`config.mk`:
```
export PLATFORM = ihp-sg13g2
export DESIGN_NAME = loss_batch_buffer
export DESIGN_NICKNAME = d
export VERILOG_FILES = /design/src/rtl/loss_batch_buffer.sv
export SDC_FILE = /design/constraint.sdc
export NUM_CORES = 1
export LEC_CHECK = 0
export BUFFER_PORTS_ARGS = -buffer_cell sg13g2_buf_2
export CAP_MARGIN = 15
export CORE_MARGIN = 17
export CORE_UTILIZATION = 55
export CTS_BUF_LIST = sg13g2_buf_4 sg13g2_buf_8 sg13g2_buf_16
export DETAILED_ROUTE_END_ITERATION = 8
export PLACE_DENSITY = 0.82
export SLEW_MARGIN = 20
export SYNTH_ARGS = -nofsm -noshare
export SYNTH_HDL_FRONTEND = slang
export SYNTH_SLANG_ARGS = --single-unit
```
`constraint.sdc`:
```
create_clock -name clk -period 2.2 [get_ports clk]
set_clock_uncertainty 0.2 [all_clocks]
set_input_delay 0.11 -clock clk [delete_from_list [all_inputs] [get_ports clk]]
set_output_delay 0.11 -clock clk [all_outputs]
set_load 0.05 [all_outputs]
```
`src/rtl/loss_batch_buffer.sv`:
```
// rtl/loss_batch_buffer.sv - collects sample pairs into a batch vector and holds it until the L1 stage acknowledges
// yHat/y are flat buses; entry i occupies bits [i*(IL+FL) +: IL+FL].
module loss_batch_buffer #(
    parameter int IL    = 4,
    parameter int FL    = 16,
    parameter int size  = 16,
    parameter int width = $clog2(size)
) (
    input  logic                        clk,
    input  logic                        reset,
    input  logic                        in_valid,
    output logic                        in_ready,
    input  logic signed [IL+FL-1:0]     in_yhat,
    input  logic signed [IL+FL-1:0]     in_y,
    input  logic                        in_last,
    output logic [size*(IL+FL)-1:0]     yHat,
    output logic [size*(IL+FL)-1:0]     y,
    output logic [width-1:0]            num,
    output logic                        en,
    input  logic                        out_ack
);

    localparam int W = IL + FL;
    // Batch length is capped by what num can express and by the vector length.
    localparam int MAX_CNT = (((2 ** width) - 1) < size) ? ((2 ** width) - 1) : size;
    localparam logic [width-1:0] LAST_IDX = width'(MAX_CNT - 1);

    typedef enum logic {FILL = 1'b0, HOLD = 1'b1} state_t;

    state_t                 state_q, state_d;
    logic [width-1:0]       cnt_q, cnt_d;
    logic signed [W-1:0]    yhat_q [size];
    logic signed [W-1:0]    yhat_d [size];
    logic signed [W-1:0]    y_q    [size];
    logic signed [W-1:0]    y_d    [size];
    logic                   xfer;
    logic                   close_batch;

    assign xfer        = in_valid && in_ready;
    assign close_batch = in_last || (cnt_q == LAST_IDX);

    always_ff @(posedge clk or negedge reset) begin
        if (!reset) begin
            state_q <= FILL;
        end else begin
            state_q <= state_d;
        end
    end

    always_comb begin
        state_d = state_q;
        case (state_q)
            FILL:    if (xfer && close_batch) state_d = HOLD;
            HOLD:    if (out_ack)             state_d = FILL;
            default: state_d = FILL;
        endcase
    end

    always_comb begin
        in_ready = (state_q == FILL);
        en       = (state_q == HOLD);
    end

    always_comb begin
        cnt_d  = cnt_q;
        yhat_d = yhat_q;
        y_d    = y_q;
        if (xfer) begin
            cnt_d = cnt_q + 1'b1;
            for (int i = 0; i < size; i++) begin
                if (cnt_q == i[width-1:0]) begin
                    yhat_d[i] = in_yhat;
                    y_d[i]    = in_y;
                end
            end
        end else if (en && out_ack) begin
            // Clearing on release keeps entries beyond num at zero for the next batch.
            cnt_d = '0;
            for (int i = 0; i < size; i++) begin
                yhat_d[i] = '0;
                y_d[i]    = '0;
            end
        end
    end

    always_ff @(posedge clk or negedge reset) begin
        if (!reset) begin
            cnt_q <= '0;
            for (int i = 0; i < size; i++) begin
                yhat_q[i] <= '0;
                y_q[i]    <= '0;
            end
        end else begin
            cnt_q  <= cnt_d;
            yhat_q <= yhat_d;
            y_q    <= y_d;
        end
    end

    assign num = cnt_q;

    for (genvar g = 0; g < size; g++) begin : g_flat
        assign yHat[g*W +: W] = yhat_q[g];
        assign y[g*W +: W]    = y_q[g];
    end

endmodule
```
==> run summary, run 1 <==
drt first pass iters: 5
largest net degree at the start of global routing: 17
Max-Cap Viols: 0
post-synth top area share: 0.577
kind of start point of the critical path: input pin
setup TNS: 0 ns
Clock Sinks: 645
Worst R2R Path Depth: 8
critical path's largest stage delay: 0.65 ns
die area: 122000 µm²
register bit total from synthesis: 645
status: finished with violations
Tmin final: 1.98 ns
Placed Cells: 3093
gr ovfl total: 0
Slew @ Worst Pin: 0.747 ns
clock buffer count from CTS: 98
CTS tree: done
Wirelength per Cell: 43.0 µm
crit-path cells: dlygate4sd3_1, buf_2, nor2b_2, nand3_1, buf_1, mux2_1
final hold vios: 0
diode count: 0
reg2reg end: y[15]
register area share after synthesis: 0.577
reg2reg setup slack: 0.26 ns
Max Buffers Root-to-Sink: 3
Final Slew Violations: 0
Die X: 350 µm
number of synthesis warnings: 1
Hold Path Class: in2reg
cell area after synthesis: 54800 µm²
Crit path buffers/inverters: 3
area grow syn2layout: 18.9%
I/O Buffers: 690
RSZ-0062 raised after global routing: false
vias in the first global route: 22000
stages on the worst setup path: 6
TAP cells: 0
routed length on Metal2: 69800 µm
CP delay by family, top: simple AND/OR/NAND/NOR gates
leak pwr: 2650 nW
DRC: 0
routed wl Metal3: 63800 µm
cell count after synthesis: 2253
HPWL after DPL: 108000 µm
initial antenna violation count: 0
# IOs: 691
Pwr Density: 496 nW/µm²
Fmax: 506 MHz
Rows: 82
clk root buf: buf_16
Max-slew headroom: 0.702
nets@finish: 3284
Worst-path clk slew: 0.02 ns
max-fanout violation count: 1
layout cell share with drive strength beyond 1: 0.270
Die Span Y: 350 µm
Critical-path top delay cell: nand3_1
HP Start: in_yhat[2]
Post-CTS Setup Repair Bufs: 0
final setup vio count: 0
CP Capture Type: flip-flop
Mapped Avg Cell Area: 24.3 µm²
final instance count without filler cells: 3253
Peak VDD IR: 17.2 mV
htree depth: 4
post-synth top area cell: dfrbpq_1
period utilisation layout: 0.898
via density per instance: 6.48
DR vias: 21100
WL final: 140000 µm
Tot GR Track Use: 0.145
Crit path arrival time: 2.00 ns
worst path required time: 2.22 ns
gpl congestion: 0.610
CP Class: in2reg
Initial Util: 0.561
top cells by area, synth: dfrbpq_1 58%, mux2_1 21%, and2_1 11%
Routed Antenna Nets: 0
library cells used by synthesis: 23
crit path max fanout: 8
first-pass GRT wire length: 198000 µm
Core Box Area: 97600 µm²
RR Startpoint: en
DRT iter0 DRCs: 1340
Crit. Startpoint: in_valid
latest clock arrival within the worst-skew pair: 0.35 ns
Synthesized Nets: 2298
Metal4 wire length: 6230 µm
Setup crit end: yHat[26]
failing checks: max-fanout violations
kinds of logic (layout without fill, tap and decap cells):
family          count (synthesis)  after routing  share of synthesized area
xor+xnor                        2              2                   0.000530
simple gates                  712            712                      0.119
mux                           641            641                      0.212
compound gates                  5              5                   0.000828
buf+inv                       248           1248                     0.0908
flops                         645            645                      0.577
registers in the layout, indices dropped and copies added, names as in the netlist:
name,count
yHat,320
y,320
num,4
en,1
cell type report:
cell class / instances / area (µm²)
Fill cell: 4074 / 32500
Timing Repair Buffer: 1132 / 10200
Clock buffer: 114 / 5150
Inverter: 2 / 12.7
Multi-Input combinational cell: 1360 / 18200
Sequential cell: 645 / 31600
report_power, final:
group / internal [W] / switching (W)
logic: 0.00135 / 0.00271
registers: 0.0168 / 0.000299
clock network: 0.00748 / 0.00362
metrics by stage:
step                       util  setup WS [ns]  power [W]  hold slack [ns]  area, µm²
after floorplan               -          0.747     0.0202          0.00701      54800
after global placement    0.607          0.283     0.0211            0.120      59200
after detailed placement  0.607          0.221     0.0212            0.124      59200
after CTS                 0.667          0.205     0.0323           0.0810      65100
after global routing      0.667         0.0891     0.0329           0.0782      65100
final                     0.667          0.224     0.0323            0.150      65100
cell usage in the layout (no fill, tap or decap), types with 2 or more instances in the layout:
cell type	n
nor2_2	2
buf_2	739
buf_1	331
mux2_1	641
o21ai_1	4
nand4_1	8
nand3_1	9
dlygate4sd3_1	46
nand3b_1	2
buf_8	8
and2_1	682
buf_4	9
nand2_1	2
dfrbpq_1	645
nor2b_2	4
buf_16	113
how the worst min path moves through the flow:
stage	to	slack (ns)	cells past startpoint
floorplan	en	0.007	0
global placement	yHat[167]	0.12	2
detailed placement	y[5]	0.12	2
CTS	y[167]	0.08	3
global route	yHat[12]	0.08	3
finish	yHat[162]	0.15	3
synth_stat cells:
library cell / count
nand2_1: 2
xnor2_1: 1
o21ai_1: 4
inv_1: 1
and2_1: 682
buf_4: 64
xor2_1: 1
buf_8: 82
nor2b_2: 4
nand3b_1: 2
nand2_2: 1
inv_2: 1
nor2_1: 1
mux2_1: 641
nor2_2: 2
dfrbpq_1: 645
nand3_1: 9
and4_1: 1
a21oi_1: 1
buf_16: 33
nand4_1: 8
buf_2: 62
buf_1: 5
worst register-to-register path, delay by kind of cell (launching register included):
family,cells,stage delay [ns]
simple gates,2,0.37
flops,1,0.24
buf+inv,5,0.87
mux,1,0.12
metal layers:
| metal | GRT usage | part of all wire | up-vias |
|---|---|---|---|
| Metal4 | 0.00925 | 0.044 | 5 |
| Metal3 | 0.237 | 0.46 | 608 |
| Metal2 | 0.345 | 0.50 | 10500 |
| Metal1 | - | - | 9933 |
| Metal5 | 0 | 0.00041 | - |
what timing repair did:
action,CTS,global route
gates resized for setup,0,0
endpoints found under the hold margin,201,0
hold buffers,46,0
No activity file was read; power rests on OpenSTA's default activity.
==> run 2, diff against run 1 <==
--- a/config.mk
+++ b/config.mk
@@ -8,10 +8,10 @@
 export BUFFER_PORTS_ARGS = -buffer_cell sg13g2_buf_2
 export CAP_MARGIN = 15
 export CORE_MARGIN = 17
-export CORE_UTILIZATION = 55
+export CORE_UTILIZATION = 50
 export CTS_BUF_LIST = sg13g2_buf_4 sg13g2_buf_8 sg13g2_buf_16
 export DETAILED_ROUTE_END_ITERATION = 8
-export PLACE_DENSITY = 0.82
+export PLACE_DENSITY = 0.79
 export SLEW_MARGIN = 20
 export SYNTH_ARGS = -nofsm -noshare
 export SYNTH_HDL_FRONTEND = slang
==> constraint.sdc (replaced) <==
create_clock -name clk -period 1.7 [get_ports clk]
set_clock_uncertainty 0.2 [all_clocks]
set_input_delay 0.085 -clock clk [delete_from_list [all_inputs] [get_ports clk]]
set_output_delay 0.085 -clock clk [all_outputs]
set_load 0.05 [all_outputs]
==> run summary, run 2 (synthesis gave the netlist of run 1 again) <==
status: finished with violations
failing checks: max-fanout violations
HPWL after DPL: 112000 µm
most frequent cells in the layout: 782 x buf_2, 682 x and2_1, 645 x dfrbpq_1, 641 x mux2_1, 273 x buf_1
Max-Cap Viols: 0
Worst-path clk slew: 0.03 ns
Wirelength per Cell: 43.0 µm
setup TNS: 0 ns
vias in the first global route: 22500
DRC: 0
gr ovfl total: 0
Max Buffers Root-to-Sink: 3
WL final: 143000 µm
htree depth: 4
Fmax: 608 MHz
Peak VDD IR: 11.7 mV
Placed Cells: 3142
Worst Hold Depth: 3
Worst R2R Path Depth: 6
leak pwr: 3250 nW
DR vias: 21200
Die Span Y: 365 µm
via density per instance: 6.41
Hold Path Class: in2reg
clock buffer count from CTS: 98
largest net degree at the start of global routing: 17
Final Cell Area: 66500 µm²
Core Box Area: 109000 µm²
I/O Buffers: 690
final setup vio count: 0
first-pass GRT wire length: 200000 µm
DRT iter0 DRCs: 1193
gpl congestion: 0.629
# IOs: 691
CP Class: reg2reg
Final Slew Violations: 0
Initial Util: 0.504
drt first pass iters: 5
final instance count without filler cells: 3313
layout cell share with drive strength beyond 1: 0.301
Pwr Density: 633 nW/µm²
CTS tree: done
latest clock arrival within the worst-skew pair: 0.35 ns
period utilisation layout: 0.968
Power, Total: 0.0421 W
clk root buf: buf_16
die area: 133000 µm²
nets@finish: 3344
worst path required time: 1.73 ns
Die X: 365 µm
Tot GR Track Use: 0.135
Clock Sinks: 645
kind of start point of the critical path: flip-flop
area grow syn2layout: 21.5%
Slew @ Worst Pin: 0.371 ns
Max-slew headroom: 0.852
CP Capture Type: flip-flop
initial antenna violation count: 0
commonest non-fill, non-tap cell in the layout: buf_2
post-placement cell area: 60500 µm²
diode count: 0
final hold vios: 0
TAP cells: 0
max-fanout violation count: 1
Rows: 87
Tmin final: 1.65 ns
crit path max fanout: 8
RSZ-0062 raised after global routing: true
Crit path arrival time: 1.68 ns
Routed Antenna Nets: 0
run 2: changes by cell type in the layout (fill, tap and decap cells not counted):
cell           change
buf_4             +40
buf_16             +1
buf_2             +43
buf_1             -58
buf_8             +36
dlygate4sd3_1      -2
run 2: layer usage:
| layer | part of all wire | global-route usage | routed length [µm] |
|---|---|---|---|
| Metal2 | 0.50 | 0.321 | 72000 |
| Metal4 | 0.038 | 0.00663 | 5370 |
| Metal5 | 0.0056 | 0.00239 | 803 |
| Metal3 | 0.45 | 0.219 | 64400 |
run 2: repair_timing:
| item | 4_1_cts | 5_1_grt |
|---|---|---|
| hold buffers | 44 | 0 |
| endpoints found under the hold margin | 248 | 0 |
| setup buffers | 2 | 11 |
| setup endpoints to repair | 24 | 277 |
| pin swaps | 2 | 6 |
| resized for setup | 0 | 15 |
run 2: worst max-delay path, cell delays in order (launching register included):
cell and delay [ns]:
dfrbpq_1 0.26, nor2b_2 0.19, buf_2 0.12, nand4_1 0.18
buf_4 0.19, buf_1 0.21, mux2_1 0.18
run 2: worst paths after layout:
| kind | from | end | slack [ns] |
|---|---|---|---|
| min in group asynchronous | reset | yHat[6] | 0.29 |
| max | num[0] | yHat[317] | 0.05 |
| max in group asynchronous | reset | y[5] | 0.25 |
| max reg2reg | num[0] | yHat[317] | 0.05 |
| min | in_y[1] | y[1] | 0.12 |
| min reg2reg | num[3] | num[3] | 0.17 |
run 2: through the flow:
step | setup slack [ns] | util | hold slack, ns
2_1_floorplan | 0.247 | - | -0.0180
3_3_place_gp | -0.0257 | 0.557 | 0.0958
3_5_place_dp | -0.0284 | 0.557 | 0.103
4_1_cts | 0.00584 | 0.611 | 0.0538
5_1_grt | -0.0469 | 0.613 | 0.0611
6_report | 0.0548 | 0.613 | 0.119
run 2: cell type report:
cell class                 count  area, µm²
timing repair buffer        1192      11600
multi-input combinational   1360      18200
fill                        4966      42100
inverter                       2       12.7
clock buffer                 114       5150
sequential                   645      31600
run 2: power by group:
part	switching [W]	internal, W
Combinational	0.00352	0.00195
Clock	0.00473	0.00968
Sequential	0.000425	0.0218
Total	0.00868	0.0334
==> run 3, diff against run 2 <==
--- a/config.mk
+++ b/config.mk
@@ -7,11 +7,15 @@
 export LEC_CHECK = 0
 export BUFFER_PORTS_ARGS = -buffer_cell sg13g2_buf_2
 export CAP_MARGIN = 15
+export CELL_PAD_IN_SITES_DETAIL_PLACEMENT = 1
+export CELL_PAD_IN_SITES_GLOBAL_PLACEMENT = 2
 export CORE_MARGIN = 17
-export CORE_UTILIZATION = 50
+export CORE_UTILIZATION = 36
 export CTS_BUF_LIST = sg13g2_buf_4 sg13g2_buf_8 sg13g2_buf_16
 export DETAILED_ROUTE_END_ITERATION = 8
-export PLACE_DENSITY = 0.79
+export PLACE_DENSITY_LB_ADDON = 0.1
+export REMOVE_ABC_BUFFERS = 1
+export SETUP_SLACK_MARGIN = 0.15
 export SLEW_MARGIN = 20
 export SYNTH_ARGS = -nofsm -noshare
 export SYNTH_HDL_FRONTEND = slang
==> run summary, run 3 (synthesis gave the netlist of run 1 again) <==
max-fanout violation count: 1
CP Capture Type: flip-flop
Core Box Area: 150000 µm²
Peak VDD IR: 9.45 mV
Min-Delay Endpoint: yHat[2]
Max-slew headroom: 0.885
setup TNS: 0 ns
Max-Cap Viols: 0
HP Start: in_yhat[2]
Fmax: 650 MHz
hold_ws: 0.125 ns
routed length on Metal2: 79900 µm
Clock Sinks: 645
Slew @ Worst Pin: 0.288 ns
Final Slew Violations: 0
commonest non-fill, non-tap cell in the layout: buf_2
Worst-path clk slew: 0.02 ns
Worst R2R Path Depth: 7
Tot GR Track Use: 0.109
via density per instance: 6.07
RSZ-0062 raised after global routing: true
period utilisation layout: 0.905
DRC: 0
htree depth: 4
Die X: 424 µm
Hold Path Class: in2reg
gpl congestion: 0.580
latest clock arrival within the worst-skew pair: 0.34 ns
area grow syn2layout: 21.7%
Wirelength per Cell: 47.2 µm
first-pass GRT wire length: 216000 µm
gr ovfl total: 0
routed wl Metal3: 75500 µm
drt first pass iters: 4
Worst Hold Depth: 3
Die Span Y: 424 µm
worst path required time: 1.72 ns
crit path max fanout: 8
nets@finish: 3352
kind of start point of the critical path: input pin
leak pwr: 5530 nW
final setup vio count: 0
DR vias: 20200
Pwr Density: 633 nW/µm²
DRT iter0 DRCs: 890
WL final: 157000 µm
reg2reg end: y[238]
Max Buffers Root-to-Sink: 3
diode count: 0
CP Class: in2reg
Final Util: 0.444
I/O Buffers: 690
clk root buf: buf_16
reg2reg setup slack: 0.17 ns
clock buffer count from CTS: 98
Initial Util: 0.364
layout cell share with drive strength beyond 1: 0.312
failing checks: max-fanout violations
Crit path arrival time: 1.56 ns
CTS tree: done
TAP cells: 0
final hold vios: 0
die area: 180000 µm²
initial antenna violation count: 0
largest net degree at the start of global routing: 17
Routed Antenna Nets: 0
status: finished with violations
vias in the first global route: 22700
most frequent cells in the layout: 788 x buf_2, 668 x and2_1, 643 x dfrbpq_1, 641 x mux2_1, 256 x buf_1
# IOs: 691
RR Startpoint: num[0]
Tmin final: 1.54 ns
Metal4 wire length: 1380 µm
Rows: 102
HPWL after DPL: 124000 µm
[run 3: area by class of cell]
cell class	instances	area (µm²)
clock buffer	114	5150
inverter	2	12.7
sequential	645	31600
fill	9418	83600
timing repair buffer	1200	11700
multi-input combinational	1360	18200
[run 3: worst max path at each step]
| stage | slack (ns) | startpoint | cells after the start | endpoint |
|---|---|---|---|---|
| after floorplan | -3.24 | en | 3 | yHat[140] |
| after detailed placement | -0.35 | en | 5 | yHat[138] |
| final | 0.16 | in_valid | 8 | y[41] |
| after CTS | 0.14 | en | 6 | yHat[84] |
| after global routing | 0.12 | num[0] | 7 | yHat[231] |
| after global placement | -0.31 | en | 5 | yHat[129] |
[run 3: routing by layer]
metal / track usage / part of all wire
Metal5: 0 / 0.00083
Metal4: 0.000115 / 0.0088
Metal3: 0.191 / 0.48
Metal2: 0.252 / 0.51
[run 3: repair_timing]
action,in CTS,in global routing
setup buffers,11,18
pin swaps,6,5
endpoints found under the hold margin,509,0
setup endpoints to repair,360,541
hold buffers,46,0
resized for setup,40,44
[run 3: power breakdown]
part / total [W] / internal (W) / switching (W)
Combinational: 0.00541 / 0.00194 / 0.00347
Clock: 0.0146 / 0.00968 / 0.00487
Sequential: 0.0223 / 0.0218 / 0.000456
Total: 0.0422 / 0.0334 / 0.00880
[run 3: worst max-delay path, cell delays in order]
cell and delay (ns):
dlygate4sd3_1 0.39, buf_4 0.14, nor2b_2 0.17, buf_8 0.13, buf_2 0.16, and2_1 0.20
buf_2 0.17, mux2_1 0.12
[run 3: metrics by stage]
step / power, W / instances / area (µm²) / setup slack [ns]
2_1_floorplan: 0.0254 / 2007 / 49800 / -3.24
3_3_place_gp: 0.0277 / 3132 / 60200 / -0.308
3_5_place_dp: 0.0277 / 3132 / 60200 / -0.347
4_1_cts: 0.0423 / 3303 / 66300 / 0.142
5_1_grt: 0.0433 / 3321 / 66700 / 0.121
6_report: 0.0422 / 3321 / 66700 / 0.161
